[src/rtl/hazard_ctrl_pkg.sv]
// Shared encodings and shadow-entry type for the pipeline hazard controller.
package hazard_ctrl_pkg;

    localparam logic [1:0] FWD_REG = 2'b00;
    localparam logic [1:0] FWD_WB  = 2'b01;
    localparam logic [1:0] FWD_MEM = 2'b10;

    typedef enum logic [1:0] {
        HZ_RUN   = 2'b00,
        HZ_DRAIN = 2'b01,
        HZ_HALT  = 2'b10
    } hz_state_e;

    typedef struct packed {
        logic       valid;
        logic [4:0] dst;
        logic       regw;
    } shadow_ent_t;

    // An entry can feed a source only if it really writes a non-zero register.
    function automatic logic fwd_hit(input shadow_ent_t ent, input logic [4:0] src);
        return ent.valid & ent.regw & (ent.dst != 5'd0) & (ent.dst == src);
    endfunction

endpackage

[src/rtl/hazard_ctrl_if.sv]
// Decoder-side handshake bundle between the core and the hazard controller.
interface hazard_ctrl_if;
    logic       id_valid;
    logic [4:0] id_rs;
    logic [4:0] id_rt;
    logic       id_uses_rs;
    logic       id_uses_rt;
    logic [4:0] id_dst;
    logic       id_regw;
    logic       id_memr;
    logic       id_jump;
    logic       id_break;
    logic       ex_br_taken;
    logic       pc_en;
    logic       ifid_en;
    logic       ifid_flush;
    logic       idex_bubble;
    logic [1:0] fwd_a;
    logic [1:0] fwd_b;
    logic       halt;

    modport master (
        output id_valid, id_rs, id_rt, id_uses_rs, id_uses_rt, id_dst,
               id_regw, id_memr, id_jump, id_break, ex_br_taken,
        input  pc_en, ifid_en, ifid_flush, idex_bubble, fwd_a, fwd_b, halt
    );

    modport slave (
        input  id_valid, id_rs, id_rt, id_uses_rs, id_uses_rt, id_dst,
               id_regw, id_memr, id_jump, id_break, ex_br_taken,
        output pc_en, ifid_en, ifid_flush, idex_bubble, fwd_a, fwd_b, halt
    );
endinterface

[src/rtl/hazard_fwd_sel.sv]
// EX operand forwarding select for one source register; MEM beats WB.
module hazard_fwd_sel
    import hazard_ctrl_pkg::*;
(
    input  logic [4:0]  src,
    input  shadow_ent_t mem_ent,
    input  shadow_ent_t wb_ent,
    output logic [1:0]  sel
);

    // Youngest matching producer wins.
    always_comb begin
        if (fwd_hit(mem_ent, src)) begin
            sel = FWD_MEM;
        end else if (fwd_hit(wb_ent, src)) begin
            sel = FWD_WB;
        end else begin
            sel = FWD_REG;
        end
    end

endmodule

[src/rtl/hazard_ctrl.sv]
// Pipeline hazard controller: shadow EX/MEM/WB record, stalls, flushes,
// forwarding selects and the BREAK drain/halt sequencer.
module hazard_ctrl
    import hazard_ctrl_pkg::*;
#(
    parameter int DRAIN_CYCLES = 3
) (
    input  logic          clk,
    input  logic          rst_n,
    hazard_ctrl_if.slave  hz
);

    localparam int CNT_W = (DRAIN_CYCLES > 1) ? $clog2(DRAIN_CYCLES) : 1;

    hz_state_e         state_r;
    logic [CNT_W-1:0]  cnt_r;
    logic              ex_valid_r;
    logic [4:0]        ex_rs_r;
    logic [4:0]        ex_rt_r;
    logic [4:0]        ex_dst_r;
    logic              ex_regw_r;
    logic              ex_memr_r;
    shadow_ent_t       mem_r;
    shadow_ent_t       wb_r;

    logic load_use_s;
    logic brk_acc_s;
    logic pc_en_s;
    logic ifid_en_s;
    logic flush_s;
    logic bubble_s;
    logic halt_s;

    assign load_use_s = ex_valid_r & ex_memr_r & (ex_dst_r != 5'd0) &
                        ((hz.id_uses_rs & (hz.id_rs == ex_dst_r)) |
                         (hz.id_uses_rt & (hz.id_rt == ex_dst_r)));

    // Control outputs: branch > load-use > jump > BREAK while running.
    always_comb begin
        pc_en_s   = 1'b1;
        ifid_en_s = 1'b1;
        flush_s   = 1'b0;
        bubble_s  = 1'b0;
        halt_s    = 1'b0;
        brk_acc_s = 1'b0;
        case (state_r)
            HZ_RUN: begin
                if (hz.ex_br_taken) begin
                    flush_s  = 1'b1;
                    bubble_s = 1'b1;
                end else if (load_use_s) begin
                    pc_en_s   = 1'b0;
                    ifid_en_s = 1'b0;
                    bubble_s  = 1'b1;
                end else if (hz.id_valid & hz.id_jump) begin
                    flush_s = 1'b1;
                end else if (hz.id_valid & hz.id_break) begin
                    brk_acc_s = 1'b1;
                end else begin
                    brk_acc_s = 1'b0;
                end
            end
            HZ_DRAIN: begin
                pc_en_s   = 1'b0;
                ifid_en_s = 1'b0;
                bubble_s  = 1'b1;
            end
            HZ_HALT: begin
                halt_s    = 1'b1;
                pc_en_s   = 1'b0;
                ifid_en_s = 1'b0;
                bubble_s  = 1'b1;
            end
            default: begin
                halt_s    = 1'b1;
                pc_en_s   = 1'b0;
                ifid_en_s = 1'b0;
                bubble_s  = 1'b1;
            end
        endcase
    end

    // BREAK sequencer; an undefined encoding parks in HALT.
    always_ff @(posedge clk or negedge rst_n) begin
        if (!rst_n) begin
            state_r <= HZ_RUN;
            cnt_r   <= '0;
        end else begin
            case (state_r)
                HZ_RUN: begin
                    if (brk_acc_s) begin
                        state_r <= HZ_DRAIN;
                        cnt_r   <= CNT_W'(DRAIN_CYCLES - 1);
                    end else begin
                        state_r <= HZ_RUN;
                    end
                end
                HZ_DRAIN: begin
                    if (cnt_r == '0) begin
                        state_r <= HZ_HALT;
                    end else begin
                        cnt_r <= cnt_r - CNT_W'(1);
                    end
                end
                HZ_HALT: state_r <= HZ_HALT;
                default: state_r <= HZ_HALT;
            endcase
        end
    end

    // Shadow pipeline; a bubble is an all-zero NOP so it never matches.
    always_ff @(posedge clk or negedge rst_n) begin
        if (!rst_n) begin
            ex_valid_r <= 1'b0;
            ex_rs_r    <= 5'd0;
            ex_rt_r    <= 5'd0;
            ex_dst_r   <= 5'd0;
            ex_regw_r  <= 1'b0;
            ex_memr_r  <= 1'b0;
            mem_r      <= '0;
            wb_r       <= '0;
        end else begin
            wb_r  <= mem_r;
            mem_r <= '{valid: ex_valid_r, dst: ex_dst_r, regw: ex_regw_r};
            if (bubble_s) begin
                ex_valid_r <= 1'b0;
                ex_rs_r    <= 5'd0;
                ex_rt_r    <= 5'd0;
                ex_dst_r   <= 5'd0;
                ex_regw_r  <= 1'b0;
                ex_memr_r  <= 1'b0;
            end else begin
                ex_valid_r <= hz.id_valid;
                ex_rs_r    <= hz.id_rs;
                ex_rt_r    <= hz.id_rt;
                ex_dst_r   <= hz.id_dst;
                ex_regw_r  <= hz.id_regw;
                ex_memr_r  <= hz.id_memr;
            end
        end
    end

    hazard_fwd_sel u_fwd_a (
        .src     (ex_rs_r),
        .mem_ent (mem_r),
        .wb_ent  (wb_r),
        .sel     (hz.fwd_a)
    );

    hazard_fwd_sel u_fwd_b (
        .src     (ex_rt_r),
        .mem_ent (mem_r),
        .wb_ent  (wb_r),
        .sel     (hz.fwd_b)
    );

    assign hz.pc_en       = pc_en_s;
    assign hz.ifid_en     = ifid_en_s;
    assign hz.ifid_flush  = flush_s;
    assign hz.idex_bubble = bubble_s;
    assign hz.halt        = halt_s;

endmodule
[src/flat_wrapper.sv]
// flat-port wrapper written by rule: the top's interface ports become plain ports
module hazard_ctrl_flat import hazard_ctrl_pkg::*;
#(
    parameter int DRAIN_CYCLES = 3
)
  (clk, rst_n, hz_id_valid, hz_id_rs, hz_id_rt, hz_id_uses_rs, hz_id_uses_rt, hz_id_dst, hz_id_regw, hz_id_memr, hz_id_jump, hz_id_break, hz_ex_br_taken, hz_pc_en, hz_ifid_en, hz_ifid_flush, hz_idex_bubble, hz_fwd_a, hz_fwd_b, hz_halt);
  hazard_ctrl_if hz_i ();
  input  logic clk;
  input  logic rst_n;
  input wire logic [$bits(hz_i.id_valid)-1:0] hz_id_valid;
  input wire logic [$bits(hz_i.id_rs)-1:0] hz_id_rs;
  input wire logic [$bits(hz_i.id_rt)-1:0] hz_id_rt;
  input wire logic [$bits(hz_i.id_uses_rs)-1:0] hz_id_uses_rs;
  input wire logic [$bits(hz_i.id_uses_rt)-1:0] hz_id_uses_rt;
  input wire logic [$bits(hz_i.id_dst)-1:0] hz_id_dst;
  input wire logic [$bits(hz_i.id_regw)-1:0] hz_id_regw;
  input wire logic [$bits(hz_i.id_memr)-1:0] hz_id_memr;
  input wire logic [$bits(hz_i.id_jump)-1:0] hz_id_jump;
  input wire logic [$bits(hz_i.id_break)-1:0] hz_id_break;
  input wire logic [$bits(hz_i.ex_br_taken)-1:0] hz_ex_br_taken;
  output wire logic [$bits(hz_i.pc_en)-1:0] hz_pc_en;
  output wire logic [$bits(hz_i.ifid_en)-1:0] hz_ifid_en;
  output wire logic [$bits(hz_i.ifid_flush)-1:0] hz_ifid_flush;
  output wire logic [$bits(hz_i.idex_bubble)-1:0] hz_idex_bubble;
  output wire logic [$bits(hz_i.fwd_a)-1:0] hz_fwd_a;
  output wire logic [$bits(hz_i.fwd_b)-1:0] hz_fwd_b;
  output wire logic [$bits(hz_i.halt)-1:0] hz_halt;
  assign hz_i.id_valid = hz_id_valid;
  assign hz_i.id_rs = hz_id_rs;
  assign hz_i.id_rt = hz_id_rt;
  assign hz_i.id_uses_rs = hz_id_uses_rs;
  assign hz_i.id_uses_rt = hz_id_uses_rt;
  assign hz_i.id_dst = hz_id_dst;
  assign hz_i.id_regw = hz_id_regw;
  assign hz_i.id_memr = hz_id_memr;
  assign hz_i.id_jump = hz_id_jump;
  assign hz_i.id_break = hz_id_break;
  assign hz_i.ex_br_taken = hz_ex_br_taken;
  assign hz_pc_en = hz_i.pc_en;
  assign hz_ifid_en = hz_i.ifid_en;
  assign hz_ifid_flush = hz_i.ifid_flush;
  assign hz_idex_bubble = hz_i.idex_bubble;
  assign hz_fwd_a = hz_i.fwd_a;
  assign hz_fwd_b = hz_i.fwd_b;
  assign hz_halt = hz_i.halt;
  hazard_ctrl #(.DRAIN_CYCLES(DRAIN_CYCLES)) u_core (.clk(clk), .rst_n(rst_n), .hz(hz_i));
endmodule
[config.mk]
export PLATFORM = asap7
export DESIGN_NAME = hazard_ctrl_flat
export DESIGN_NICKNAME = d
export VERILOG_FILES = /design/src/rtl/hazard_ctrl_pkg.sv /design/src/rtl/hazard_ctrl_if.sv /design/src/rtl/hazard_fwd_sel.sv /design/src/rtl/hazard_ctrl.sv /design/src/flat_wrapper.sv
export SDC_FILE = /design/constraint.sdc
export NUM_CORES = 1
export LEC_CHECK = 0
export ABC_AREA = 1
export BUFFER_PORTS_ARGS = -buffer_cell BUFx3_ASAP7_75t_R
export CAP_MARGIN = 20
export CORE_MARGIN = 2
export CORE_UTILIZATION = 55
export CORNER = BC
export CTS_CLUSTER_DIAMETER = 15
export DETAILED_ROUTE_END_ITERATION = 12
export PLACE_DENSITY = 0.81
export SETUP_SLACK_MARGIN = 10.0
export SLEW_MARGIN = 20
export SYNTH_ARGS = -nofsm -noshare
export SYNTH_HDL_FRONTEND = slang
export SYNTH_SLANG_ARGS = --single-unit
[constraint.sdc]
# times in ps, capacitances in fF
create_clock -name clk -period 185 [get_ports clk]
set_input_delay 27.75 -clock clk [delete_from_list [all_inputs] [get_ports clk]]
set_output_delay 27.75 -clock clk [all_outputs]
set_load 1 [all_outputs]
After elaboration in Yosys (flattened, before gate mapping)

Cells that the tools add are included.

Register bits: 36
Input port bits: 25
Output and inout bits: 9

Add/sub/neg operators: 1
Equality and inequality tests: 10
Mux-type cells: 32
Bitwise logic cells: 16
Reduce and logical (&&, ||, !) cells: 8

Operators with widths:

| cell                | number |
|---|---|
| $eq 5x5->1          | 6 |
| $mux 1              | 22 |
| $and 1x1->1         | 15 |
| $mux 5              | 3 |
| $reduce_bool 5->1   | 3 |
| $mux 2              | 5 |
| $pmux 2 s2          | 2 |
| $logic_not 2->1     | 2 |
| $ne 2x1->1 const B  | 2 |
| $reduce_and 3->1    | 1 |
| $eq 2x1->1 const B  | 1 |
| $ne 2x2->1 const B  | 1 |
| $reduce_bool 2->1   | 1 |
| $reduce_or 2->1     | 1 |
| $sub 2x1->2 const B | 1 |
| $or 1x1->1          | 1 |

Depth between registers and ports, before layout

Gate-level depths: netlist of the first run.

Depth after elaboration: 9
Gate-level depth with buffers: 9
Gate-level depth less buffers: 8

Hierarchy

From an unflattened synthesis of the first run, not the netlist that was laid out.

Cell total of the unflattened synthesis: 201
Area, all modules: 29.831 um^2

By module, submodules not included:

| module         | instances | cells each | area an instance (um^2) | sequential area each (um^2) |
|---|---|---|---|---|
| hazard_ctrl    | 1         | 141        | 22.337                  | 13.647 |
| hazard_fwd_sel | 2         | 30         | 3.747                   | 0.000 |

Worst setup path before layout of the first run

No wires, ideal clock.

Kind: register to output
Start point: register u_core.ex_dst_r[4]
End point: output port hz_idex_bubble
Data arrival time: 151.6 ps
Setup slack: 5.7 ps
Cell stages (with the launch flop): 8
Path buffers: 1
Cells stage by stage: DFFASRHQNx1 -> XNOR2x1 -> NOR2x1 -> NAND3x1 -> NAND2x1 -> AOI21x1 -> BUFx2 -> INVx1

Cells in the longest elaborated chain, start to end: 7
Elaborated cells between the ends (all ways): 11

RTL lines:

| element                               | line                                 | source |
|---|---|---|
| start: declaration                    | hazard_ctrl.sv:20                    | `logic [4:0] ex_dst_r;` |
| start signal: assignment              | hazard_ctrl.sv:136                   | `ex_dst_r <= hz.id_dst;` |
| $eq 5x5->1, on equally long branches  | hazard_ctrl.sv:35, hazard_ctrl.sv:36 |  |
| $and 1x1->1, on equally long branches | hazard_ctrl.sv:35, hazard_ctrl.sv:36 |  |
| $or 1x1->1                            | hazard_ctrl.sv:35                    | `((hz.id_uses_rs & (hz.id_rs == ex_dst_r)) \|` |
| $and 1x1->1 (*)                       | hazard_ctrl.sv:34                    | `assign load_use_s = ex_valid_r & ex_memr_r & (ex_dst_r != 5'd0) &` |
| $mux 1 (*)                            | hazard_ctrl.sv:51                    | `end else if (load_use_s) begin` |
| $mux 1 (*)                            | hazard_ctrl.sv:48                    | `if (hz.ex_br_taken) begin` |
| $mux 1 (*)                            | hazard_ctrl.sv:46                    | `case (state_r)` |
| end: declaration                      | flat_wrapper.sv:24                   | `output wire logic [$bits(hz_i.idex_bubble)-1:0] hz_idex_bubble;` |

Mark *: on every way between the ends. The rest lies on a longest branch, timed or not.

Worst setup path in the final report of the first run

Start point: register u_core.ex_dst_r[2]
End point: output port hz_ifid_flush

Cells in the longest elaborated chain, start to end: 7
Elaborated cells between the ends (all ways): 11

RTL lines:

| element                               | line                                 | source |
|---|---|---|
| $eq 5x5->1, on equally long branches  | hazard_ctrl.sv:35, hazard_ctrl.sv:36 |  |
| $and 1x1->1, on equally long branches | hazard_ctrl.sv:35, hazard_ctrl.sv:36 |  |
| $or 1x1->1                            | hazard_ctrl.sv:35                    |  |
| $and 1x1->1 (*)                       | hazard_ctrl.sv:34                    |  |
| $mux 1 (*)                            | hazard_ctrl.sv:51                    |  |
| $mux 1 (*)                            | hazard_ctrl.sv:48                    |  |
| $mux 1 (*)                            | hazard_ctrl.sv:46                    |  |
| end: declaration                      | flat_wrapper.sv:23                   | `output wire logic [$bits(hz_i.ifid_flush)-1:0] hz_ifid_flush;` |

Marks and branches as above.

==> results.md, run 1 <==
- The share of synthesized area in the top cell type comes to 0.511.
- The number of instances in the placed design is 285.
- The final reports fail on negative setup slack.
- The run finished, with violations left.
- For this run, the number of Yosys warnings is 1.
- After routing the design area is 37.0 um2.
- In the synthesized netlist, the cells that appear most often are DFFASRHQNx1_ASAP7_75t_R (36), INVx1_ASAP7_75t_R (29), AND2x2_ASAP7_75t_R (21).
- The number of nets in the layout is 295.
- The top-level I/O count is 34.
- The share of the Yosys chip area taken by registers is 0.511.
- The number of hold-slack violations in the final timing report is 0.
- The cell-internal power is 0.631 mW.
- The repair_antennas step left the layout with diodes totalling 0.
- The area growth from synthesis to layout is 38.6%.
- For this run, the number of standard cells in the final layout without fillers is 321.
- In this run the tool buffered the top-level ports with 33 buffer cells.
- From bottom edge to top edge, the die measures 11.0 um.
- The detail-routed via count per cell is 5.04.
- In this run the cell area measured after placement is 32.6 um2.
- VDD sags by at most 5.20 mV.
- The routed design uses 256 um of M3 wire.
- For this run, design rule violations remaining after detail routing come to 0.
- The final wirelength is 470 um.
- Across every metal layer, demand over resource in global routing totals 0.0500.
- In the final routing, the length of wire on M2 measures 140 um.
- In this run, synthesis produced a sequential element count of 36.
- In the final layout, the share of cells above drive strength 1 is 0.454.
- The share of total power dissipated in the clock network is 0.190.
- Derived from the worst setup path, the maximum achievable clock frequency is 4360 MHz.
- Total power for the finished layout comes to 0.949 mW.
- Of all nets on the critical path, the largest fanout is 4.
- The number of routed nets with antenna violations is 0.
- The standard cell core area is 46.7 um2.
- Data on the critical path is required at its endpoint by 157 ps.
- The number of maximum-capacitance violations is 0.
- In the post-synthesis netlist, the biggest area contributors are DFFASRHQNx1_ASAP7_75t_R (51%), XOR2x2_ASAP7_75t_R (7.8%), AND2x2_ASAP7_75t_R (6.9%).
- The TritonCTS clock tree is done.
- After floorplanning, the core was divided into 25 placement rows.
- The least setup slack across all paths after layout is -44.3 ps.
- The number of global-route vias before repair is 1,785.
- In this run the tightest slew margin relative to its limit is 0.740.
- The proportion of synthesized flip-flops having asynchronous set or reset is 1.00.
- The highest metal layer with signal wires is M5.
- Of the total power, combinational logic draws 0.462.
- The die outline width is 11.0 um.
- The overall overflow remaining after global route is 0.
- The global placement routability congestion is 0.515.
- For the worst setup path, the data arrival time is 202 ps.
- The largest net degree at the start of global routing is 37.
- Of the total power, the share spent switching nets is 0.334.
- The cell type with the highest aggregate area in the netlist is DFFASRHQNx1_ASAP7_75t_R.
- STA classifies the critical path startpoint as a flip-flop.
- The final-report setup violation count is 27.
- The average wire per cell in the routed design is 1.46 um.
- The analysis attributes to cell leakage a power of 20.4 nW.
- The wire length of the first global-routing pass is 775 um.
- Between clock sinks in the finished design, the worst skew comes to 2.98 ps.
- Once detailed placement completed, the half-perimeter wirelength came to 355 um.
- Summed over all nets, the switching power comes to 0.317 mW.
- The length of the first detailed-routing pass in iterations is 3.
- The clock passes through at most 2 buffers.
- Clock-pin slew was measured on the worst setup and hold paths at 24 ps.
- In this run the register-to-register setup slack is -12 ps.
- The mean instance size in the synthesized netlist is 0.161 um2.
- Dividing the final minimum period by the clock period gives 1.24.
- The worst setup path is captured at an output port.
- In this run, the number of DRC markers left after iteration 0 of detailed routing was 6.
- The number of clock buffers inserted by TritonCTS is 5.
- The min-delay analysis places its worst path in the category primary input to async pin.
- The minimum period implied by the final worst setup slack is 229 ps.
- The synthesized netlist occupies a cell area of 26.7 um2.
- Counting distinct cell types in the post-synthesis netlist gives 24.
- Wire segments on M4 add up to 51 um in the final route.
- The later-pin clock latency in the skew report is 38 ps.
- The tree is rooted in a BUFx2_ASAP7_75t_R.
- Among all flip-flop cells after synthesis, the most frequent one is DFFASRHQNx1_ASAP7_75t_R.
- In the synthesized netlist, the number of instances is 166.
- Of the total power, registers draw 0.348.
- The fill cell total of the finished layout is 194.
- The full die area is 120 um2.
- Setup repair after global routing could not meet its margin everywhere.
- The count of pins over their slew limit is 0.
- DFFASRHQNx1_ASAP7_75t_R is the most common cell in the netlist.
- The initial utilization of the core area, before any placement, comes to 0.573.
- The worst setup path is of the flip-flop to output port kind.
- In this run the power density over the cells is 25,600 mW/mm2.
- CTS built an H-tree with a depth of 2.
- For the pin with the worst max-slew slack, the measured transition is 83.1 ps.
- The total vias in the final route is 1,619.
- The clock net sink count is 36.
power by group through the flow:
stage	Clock (mW)	Combinational [mW]	Sequential, mW
final	0.180	0.438	0.330
after global routing	0.190	0.455	0.334
after CTS	0.181	0.422	0.331
after detailed placement	0	0.357	0.339
after global placement	0	0.355	0.337
after floorplan	0	0.286	0.332
per-layer routing:
metal	global-route usage	vias to the layer above
M4	0.0299	13
M3	0.114	70
M5	0.0212	0
M6	0	0
M2	0.0766	876
M1	-	660
M7	0	-
layout by cell type (no fill, tap or decap), drive strengths merged:
| cell | count |
|---|---|
| NOR2 | 11 |
| AOI21 | 5 |
| AO21 | 1 |
| NAND3 | 2 |
| AND4 | 1 |
| AND5 | 2 |
| DFFASRHQN | 36 |
| AND3 | 3 |
| XNOR2 | 17 |
| NOR3 | 3 |
| OR4 | 1 |
| INV | 30 |
| OR3 | 2 |
| OR2 | 3 |
| XOR2 | 13 |
| BUF | 72 |
| NAND2 | 8 |
| AND2 | 21 |
| TIEHI | 36 |
| OA21 | 1 |
| OAI21 | 2 |
| OR5 | 1 |
metrics by stage:
step,setup slack [ps],util,TNS (ps),hold slack (ps)
final,-44.3,0.794,-441,4.06
after global placement,-1.70,0.700,-2.80,31.6
after floorplan,9.25,-,0,10.8
after global routing,-52.6,0.794,-612,4.07
after detailed placement,-2.80,0.700,-6.35,32.0
after CTS,-44.8,0.785,-436,7.97
path summary, 6_finish.rpt:
path,startpoint,to,cells after the start
worst max-delay path,u_core.ex_dst_r[2],hz_ifid_flush,7
worst min-delay path,rst_n,u_core.wb_r[0],2
worst max register to register,u_core.ex_dst_r[4],u_core.ex_dst_r[2],8
worst min register to register,u_core.ex_regw_r,u_core.mem_r[0],1
max in group asynchronous,rst_n,u_core.ex_rt_r[0],2
min in group clk,hz_id_regw,u_core.ex_regw_r,3
flip-flops by register name, indices dropped and copies added, names as in the netlist:
name,count
u_core.ex_valid_r,1
u_core.ex_dst_r,5
u_core.state_r,2
u_core.ex_memr_r,1
u_core.ex_rs_r,5
u_core.wb_r,7
u_core.ex_regw_r,1
u_core.cnt_r,2
u_core.mem_r,7
u_core.ex_rt_r,5
critical path, cell delays in order (launching register included):
cell and delay, ps:
DFFASRHQNx1_ASAP7_75t_R 55, XNOR2x2_ASAP7_75t_R 27, NOR2x1_ASAP7_75t_R 9, NAND3x1_ASAP7_75t_R 17, AOI21x1_ASAP7_75t_R 14, AOI21x1_ASAP7_75t_R 12, OA21x2_ASAP7_75t_R 17, BUFx3_ASAP7_75t_R 12
what timing repair did:
action | 4_1_cts | 5_1_grt
pin swaps | 19 | 7
endpoints found under the setup margin | 27 | 29
hold endpoints to repair | 54 | 0
gates cloned | 1 | 0
resized for setup | 24 | 4
hold buffers | 19 | 0
setup buffers | 7 | 1
area by class of cell:
cell class,instances,area [um2],share of cell area
tie,36,1.57,0.0425
sequential,36,13.6,0.369
clock buffer,7,0.671,0.0181
clock inverter,1,0.0729,0.00197
timing repair buffer,65,5.70,0.154
multi-input combinational,97,12.6,0.341
tap,50,1.46,0.0394
inverter,29,1.27,0.0343
logic make-up (layout without fill, tap and decap cells):
group	after synthesis	in the layout	share of synthesized area
compound gates	9	9	0.0377
simple gates	58	58	0.208
buf+inv	32	102	0.0584
xor+xnor	30	30	0.183
other cells	1	36	0.00164
flops	36	36	0.511
Note: power is estimated with default switching activity, not from simulation.
==> run 2, diff against run 1 <==
CELL_PAD_IN_SITES_DETAIL_PLACEMENT = 1   (was not set)
CELL_PAD_IN_SITES_GLOBAL_PLACEMENT = 1   (was not set)
CORE_UTILIZATION = 46   (was 55)
PLACE_DENSITY = 0.9   (was 0.81)
==> run 2 against run 1 <==
The flow still finishes with violations (negative setup slack); register-to-register slack worse by 18 ps; clock skew up 0.52 ps; global-route usage up 0.83 points; highest routed layer unchanged; routed wire length up 39%; design area up 1.8%; total power up 4.2%; sequential share of layout area down 0.64 points; clock power up 2%; core utilization down 11 points; combinational power up 7.3%; setup slack worse by 5.1 ps; non-clock buffer count up 5.
==> results.md, run 2 (synthesized netlist as in run 1, its figures left out) <==
- The run finished, with violations left.
- The final reports fail on negative setup slack.
- The initial standard-cell utilization of the core is 0.485 (-0.0878).
- The part of the total power dissipated in combinational logic is 0.476 (+0.014).
- The post-route M2 wirelength came to 202 um (+44%).
- TritonCTS built the clock tree.
- The leakage power of the design is 21.0 nW (+3.0%).
- The design area is 37.7 um2 (+1.8%).
- The count of routing violations after the opening detailed-route iteration is 45 (+39).
- The required time at the worst-slack endpoint is 157 ps (about the same).
- The class of the tightest hold or removal check is primary input to async pin.
- The power per cell area is 26,200 mW/mm2 (+2.3%).
- The number of instances in the placed design is 290 (+1.8%).
- The total power after layout was 0.988 mW (+4.2%).
- The highest metal layer with signal wires is M5.
- The final cell count without fillers is 330 (+2.8%).
- The number of rows created at floorplan is 27 (+8.0%).
- The number of clock buffers inserted by TritonCTS is 5 (unchanged).
- The count of pins over their slew limit is 0 (unchanged).
- The number of routed nets with antenna violations was 0 (unchanged).
- The proportion of layout cells with a drive suffix above 1 came to 0.460 (+0.00627).
- The largest registers in the layout are u_core.mem_r (7), u_core.wb_r (7).
- The number of diodes added for antenna fixing is 0 (unchanged).
- The number of global-route vias before repair was 1,841 (+3.1%).
- The number of hold-slack violations in the final timing report came to 0 (unchanged).
- The maximum clock path buffer count is 2 (unchanged).
- The fraction of power consumed by sequential logic is 0.338 (-0.010).
- The least setup slack across all paths after layout was -49.4 ps (-5.15 ps).
- The placed instance area is 32.9 um2 (+0.80%).
- The combined area of the multi-input logic cells is 12.5 um2 (-1.0%).
- The routed length on M4 was 69 um (+35%).
- The number of nets in the layout is 300 (+1.7%).
- The register area is 13.6 um2 (unchanged).
- The leading cell type in the layout, fill and taps excluded is BUFx3_ASAP7_75t_R.
- The CTS clock-pin slew for the worst setup and hold paths is 26 ps (about the same).
- The vertical die dimension was 11.6 um (+5.9%).
- The worst setup path is captured at an output port.
- The total vias in the final route is 1,802 (+11%).
- The net switching component of the power came to 0.337 mW (+6.3%).
- The fill cell total of the finished layout is 418 (+120%).
- The detailed placer's ending HPWL is 422 um (+19%).
- The wire length of the first global-routing pass came to 984 um (+27%).
- The highest clock rate came to 4270 MHz (-2.2%).
- The final wirelength is 651 um (+39%).
- The critical path is of the flip-flop to output port type.
- The average wire per cell in the routed design is 1.97 um (+35%).
- The clock net sink count is 36 (unchanged).
- The top cell types in the final layout, fill and taps aside, are BUFx3_ASAP7_75t_R (44), DFFASRHQNx1_ASAP7_75t_R (36), TIEHIx1_ASAP7_75t_R (36).
- The die outline width is 11.6 um (+5.9%).
- The largest net degree at the start of global routing is 37 (unchanged).
- The minimum hold slack is 4.40 ps (+0.346 ps).
- The clock group share of total power is 0.186 (-0.004).
- The overall overflow remaining after global route is 0 (unchanged).
- The final-report setup violation count was 29 (+7.4%).
- The worst clock skew on the final layout is 3.50 ps (+0.522 ps).
- The number of DRC violations after detailed routing was 0 (unchanged).
- The switching share of total power is 0.341 (+0.00678).
- The number of cell instances on the worst register-to-register path came to 10 (+2).
- The highest fanout seen on the critical path is 4 (unchanged).
- On the critical path, the stage with the largest delay is an instance of DFFASRHQNx1_ASAP7_75t_R.
- The cell-internal power is 0.651 mW (+3.1%).
- The H-tree depth is 2 (unchanged).
- The length of the first detailed-routing pass in iterations is 2 (-1).
- The cell sitting at the root of the clock tree is a BUFx2_ASAP7_75t_R.
- The worst relative slew slack came to 0.716 (-0.0244).
- The share of the clock period used by the worst path came to 1.27 (+0.0278).
- The minimum period implied by the final worst setup slack was 234 ps (+5.15 ps).
- The count of port buffers added during placement is 33 (unchanged).
- The data arrival time of the worst path is 207 ps (+5 ps).
- The total M3 wirelength after detailed routing is 357 um (+39%).
- The largest incremental delay on the critical path is 60 ps (+5 ps).
- The cell that appears most often on the critical path is AOI21x1_ASAP7_75t_R.
- The number of maximum-capacitance violations came to 0 (unchanged).
- The global placement routability congestion is 0.522 (+1.5%).
- The full die area is 135 um2 (+12%).
- The total routing usage reported by global routing is 0.0583 (+0.00834).
- The top-level I/O count was 34 (unchanged).
- The type of origin of the critical path is a flip-flop.
- Setup repair after global routing could not meet its margin everywhere.
- The detail-routed via count per cell is 5.46 (+8.3%).
- The later-pin clock latency in the skew report is 39 ps (+2 ps).
- Relative to the synthesized area, the layout overhead comes to 41.1%.
- Walking the worst path, the cells encountered are XNOR2x1 > NOR2x1 > NAND3x1 > AOI21x1 > AOI21x1 > OA21x2 > BUFx3.
- The standard cell core area is 55.1 um2 (+18%).
- The worst voltage drop across the vdd grid is 4.76 mV (-8.3%).
- The transition time at the pin with the least slew margin came to 90.9 ps (+7.80 ps).
-- run 2: cell types whose count changed in the layout (fill, tap and decap cells not counted), sizes merged --
cell / delta
BUF: +5
-- run 2: cell type report --
| cell class | instances | area share |
|---|---|---|
| multi-input cells | 97 | 0.332 |
| flip-flops and latches | 36 | 0.362 |
| tie cells | 36 | 0.0418 |
| inverters | 29 | 0.0337 |
| clock buffers | 7 | 0.0178 |
| repair buffers | 70 | 0.169 |
| well taps | 54 | 0.0418 |
| clock inverters | 1 | 0.00193 |
-- run 2: metal layers --
metal / global-route usage / up-vias
M7: 0 / -
M6: 0 / 0
M5: 0.0196 / 0
M4: 0.0308 / 22
M3: 0.134 / 93
M2: 0.0972 / 1017
M1: - / 670
-- run 2: timing repair --
| action | 4_1_cts | 5_1_grt |
|---|---|---|
| gates resized for setup | 19 | 14 |
| hold buffers | 19 | 0 |
| endpoints found under the hold margin | 54 | 0 |
| cloned | 1 | 0 |
| setup endpoints to repair | 29 | 29 |
| pin swaps | 8 | 9 |
| setup buffers | 7 | 8 |
-- run 2: worst max-delay path, delay by kind of cell, from the launching register on --
| family | cells | cell delay (ps) |
|---|---|---|
| xor gates and xnor gates | 1 | 21 |
| DFF | 1 | 60 |
| and+or+nand+nor | 2 | 29 |
| buffers and inverters | 1 | 12 |
| AOI/OAI and AO/OA | 3 | 44 |
-- run 2: worst paths after layout --
kind                                    start                  to  slack [ps]
setup reg to reg           u_core.ex_dst_r[4]     u_core.cnt_r[0]         -30
min in group clk                 hz_id_dst[1]  u_core.ex_dst_r[1]           8
hold / removal                          rst_n   u_core.ex_valid_r           4
setup / recovery           u_core.ex_dst_r[0]       hz_ifid_flush         -49
max in group asynchronous               rst_n  u_core.ex_dst_r[3]         155
hold reg to reg              u_core.ex_regw_r     u_core.mem_r[0]          30
-- run 2: stage by stage --
stage | setup TNS [ps] | setup slack [ps] | utilization
detailed placement | -27.5 | -3.86 | 0.597
floorplan | 0 | 9.25 | -
CTS | -540 | -49.6 | 0.664
finish | -721 | -49.4 | 0.684
global placement | -3.53 | -2.50 | 0.597
global route | -887 | -57.6 | 0.684
-- run 2: power by group through the flow --
stage               Sequential [mW]  Clock, mW  Combinational [mW]
floorplan                     0.332          0               0.286
global placement              0.339          0               0.358
detailed placement            0.341          0               0.364
CTS                           0.333      0.183               0.428
global route                  0.338      0.193               0.486
finish                        0.334      0.184               0.470
==> run 3, diff against run 2 <==
ABC_AREA = 0   (was 1)
PLACE_DENSITY = 0.89   (was 0.9)
==> run 3 against run 2 <==
The run still ends with negative setup slack unresolved; fmax shrank 6.9%; design area shrank 5.7%; hold slack lost 1.1 ps; combinational power shrank 11%; critical path depth shrank 1; via count shrank 2.1%; register-to-register slack lost 14 ps; flip-flop and latch count is the same; sequential share of layout area grew 2.2 points.
==> results.md, run 3 <==
- The flow ran to the end, but the final reports show violations.
- The checks that failed: negative setup slack.
- The vertical die dimension is 11.5 um (-1.4%).
- STA classifies the critical path startpoint as a flip-flop.
- Leaving out fill and tap cells, the most frequent cell in the layout is BUFx3_ASAP7_75t_R.
- The synthesized cell area came to 25.6 um2 (-4.2%).
- TritonCTS built the clock tree.
- The M3 track utilization from global routing came to 0.104 (-0.0308).
- The synthesis warning total came to 1 (unchanged).
- The maximum clock path buffer count is 2 (unchanged).
- The library cell used as clock root buffer is BUFx2_ASAP7_75t_R.
- The number of instances in the placed design is 268 (-7.6%).
- The worst voltage drop across the vdd grid came to 6.22 mV (+31%).
- The number of diodes added for antenna fixing is 0 (unchanged).
- The critical path start-end classification is flip-flop to output port.
- The power per cell area is 25,900 mW/mm2 (-1.1%).
- The highest fanout seen on the critical path is 4 (unchanged).
- The number of standard cells after synthesis came to 145 (-13%).
- The wire length of the first global-routing pass is 810 um (-18%).
- The top-level I/O count was 34 (unchanged).
- The number of routed nets with antenna violations is 0 (unchanged).
- The worst relative slew slack is 0.721 (+0.00464).
- Sorting the synthesized cells by area gives the leading types as DFFASRHQNx1_ASAP7_75t_R (53%), XOR2x2_ASAP7_75t_R (13%), XNOR2x2_ASAP7_75t_R (6.3%).
- The count of pins over their slew limit is 0 (unchanged).
- The area share of the leading cell type in the synthesized netlist is 0.533 (+0.0224).
- The register area is 13.6 um2 (unchanged).
- Among all flip-flop cells after synthesis, the most frequent one is DFFASRHQNx1_ASAP7_75t_R.
- The minimum hold slack is 3.35 ps (-1.05 ps).
- The transition time at the pin with the least slew margin is 89.4 ps (-1.48 ps).
- The fill cell total of the finished layout is 399 (-4.5%).
- The endpoint class of the critical path is an output port.
- The count of port buffers added during placement was 33 (unchanged).
- The largest net degree at the start of global routing was 37 (unchanged).
- The number of clock buffers inserted by TritonCTS is 5 (unchanged).
- The global-route track usage on M2 came to 0.0778 (-0.0193).
- The later-pin clock latency in the skew report is 40 ps (about the same).
- The growth of design area from synthesis to finish is 38.9%.
- The final cell count without fillers came to 307 (-7.0%).
- The mean instance size in the synthesized netlist is 0.176 um2 (+9.7%).
- The minimum period implied by the final worst setup slack is 252 ps (+17.3 ps).
- The CTS clock-pin slew for the worst setup and hold paths came to 28 ps (+2 ps).
- The data arrival time of the worst path was 224 ps (+17 ps).
- The highest clock rate is 3970 MHz (-6.9%).
- The average wire per cell in the routed design was 2.11 um (+7.0%).
- The initial standard-cell utilization of the core is 0.474 (-0.0102).
- The count of state elements after synthesis came to 36 (unchanged).
- The H-tree depth is 2 (unchanged).
- The final wirelength is 648 um (-0.46%).
- The worst clock skew on the final layout was 4.39 ps (+0.888 ps).
- The global routing M4 resource utilization came to 0.0337 (+0.00291).
- The count of routing violations after the opening detailed-route iteration came to 31 (-31%).
- The worst slack at placement is -11.8 ps (-7.90 ps).
- The proportion of synthesized flip-flops having asynchronous set or reset is 1.00 (unchanged).
- Setup repair after global routing could not meet its margin everywhere.
- The class of the tightest hold or removal check is primary input to async pin.
- In the final layout, the registers with the most flip-flops are u_core.mem_r (7), u_core.wb_r (7).
- The required time at the worst-slack endpoint was 157 ps (about the same).
- The number of nets in the layout is 277 (-7.7%).
- The total vias in the final route is 1,764 (-2.1%).
- The clock net sink count came to 36 (unchanged).
- The most repeated cell in the gate-level netlist after synthesis is DFFASRHQNx1_ASAP7_75t_R.
- The total routing usage reported by global routing is 0.0475 (-0.0108).
- Ranked by instance count, the synthesized netlist is headed by DFFASRHQNx1_ASAP7_75t_R (36), INVx1_ASAP7_75t_R (21), XOR2x2_ASAP7_75t_R (20).
- The detail-routed via count per cell is 5.75 (+5.2%).
- The library cells used most frequently in the layout, excluding fill and tap cells, are BUFx3_ASAP7_75t_R (42), DFFASRHQNx1_ASAP7_75t_R (36), TIEHIx1_ASAP7_75t_R (36).
- The global placement routability congestion is 0.524 (+0.33%).
- The share of the clock period used by the worst path is 1.36 (+0.0935).
- The combined area of the multi-input logic cells is 11.0 um2 (-12%).
- The final-report setup violation count came to 25 (-14%).
- The least setup slack across all paths after layout was -66.7 ps (-17.3 ps).
- Summed over all instances, the cell type with the most area after synthesis is DFFASRHQNx1_ASAP7_75t_R.
- The overall overflow remaining after global route is 0 (unchanged).
- The number of global-route vias before repair is 1,736 (-5.7%).
- The full die area is 131 um2 (-2.8%).
- The standard cell core area is 53.9 um2 (-2.1%).
- The distinct cell type count after synthesis is 25 (+4.2%).
- The proportion of layout cells with a drive suffix above 1 was 0.522 (+0.0616).
- The layer flagged by global routing as most heavily used is M3.
- The detailed placer's ending HPWL is 394 um (-6.5%).
- The length of the first detailed-routing pass in iterations was 3 (+1).
- The share of synthesized area occupied by flip-flops and latches is 0.533 (+0.0224).
- The number of maximum-capacitance violations was 0 (unchanged).
- The number of hold-slack violations in the final timing report came to 0 (unchanged).
- The number of DRC violations after detailed routing is 0 (unchanged).
- The die outline width is 11.5 um (-1.4%).
- The leakage power of the design is 19.4 nW (-7.6%).
- The number of rows created at floorplan is 27 (unchanged).
[run 3: changes by cell type in the layout (fill, tap and decap cells not counted), moves of 3 or more]
cell,before,now
NOR3x1_ASAP7_75t_R,3,0
NOR2x1_ASAP7_75t_R,11,4
XOR2x2_ASAP7_75t_R,13,20
AOI21x1_ASAP7_75t_R,5,1
AND4x1_ASAP7_75t_R,1,4
NAND2x1_ASAP7_75t_R,8,3
INVx1_ASAP7_75t_R,29,21
AND2x4_ASAP7_75t_R,18,15
XNOR2x1_ASAP7_75t_R,6,0
AND2x2_ASAP7_75t_R,3,6
[run 3: routing by layer]
layer	share of wire	wire length [um]	up-vias
M7	0	0	-
M6	0	0	0
M4	0.12	76	24
M2	0.29	191	991
M5	0.043	28	0
M3	0.54	351	113
M1	-	-	636
[run 3: final cells by class]
cell class,instances,area share
Clock buffer,7,0.0172
Multi-Input combinational cell,84,0.311
Sequential cell,36,0.384
Timing Repair Buffer,68,0.171
Inverter,21,0.0259
Tap cell,54,0.0443
Tie cell,36,0.0443
Clock inverter,1,0.00246
[run 3: cell families (layout without fill, tap and decap cells)]
logic type,after synthesis,count (layout),share of synthesized area
and+or+nand+nor,43,43,0.174
AOI/OAI and AO/OA,11,11,0.0524
DFF,36,36,0.533
xor gates and xnor gates,30,30,0.188
buffers and inverters,24,97,0.0501
other,1,36,0.00171
[run 3: stage by stage]
step                      power [mW]   util  area, um2  setup TNS, ps
after floorplan                0.594      -       27.1          -4.83
after global placement         0.664  0.586       31.6          -23.7
after global routing           0.947  0.659       35.5           -922
final                          0.921  0.659       35.5           -824
after CTS                      0.860  0.634       34.2           -323
after detailed placement       0.670  0.586       31.6          -33.1
[run 3: repair_timing]
action                                  in CTS  in global routing
hold endpoints to repair                    53                  1
gates cloned                                 1                  1
setup buffers                                1                 11
pin swaps                                   12                 15
endpoints found under the setup margin      29                 29
hold buffers                                18                  1
resized for setup                            9                 13
[run 3: worst max-delay path, stage by stage (launching register included)]
cell	delay (ps)
DFFASRHQNx1_ASAP7_75t_R	58
XOR2x2_ASAP7_75t_R	31
AND4x1_ASAP7_75t_R	25
AOI22x1_ASAP7_75t_R	11
OR2x2_ASAP7_75t_R	19
OA211x2_ASAP7_75t_R	24
BUFx3_ASAP7_75t_R	14
[run 3: worst paths after layout]
kind                                         start  slack (ps)            endpoint  cells past startpoint
max in group asynchronous                    rst_n         155    u_core.ex_memr_r                      2
worst min register to register    u_core.ex_regw_r          33     u_core.mem_r[0]                      1
worst min-delay path                         rst_n           3      u_core.wb_r[4]                      2
worst max-delay path            u_core.ex_dst_r[3]         -67          hz_ifid_en                      6
worst max register to register  u_core.ex_dst_r[3]         -45     u_core.cnt_r[0]                      9
min in group clk                      hz_id_dst[2]           7  u_core.ex_dst_r[2]                      3
[run 3: power breakdown]
group          internal [mW]  switching [mW]  leakage, nW
combinational          0.271           0.145         15.2
clock                 0.0713           0.106        0.478
sequential             0.277          0.0511         3.78
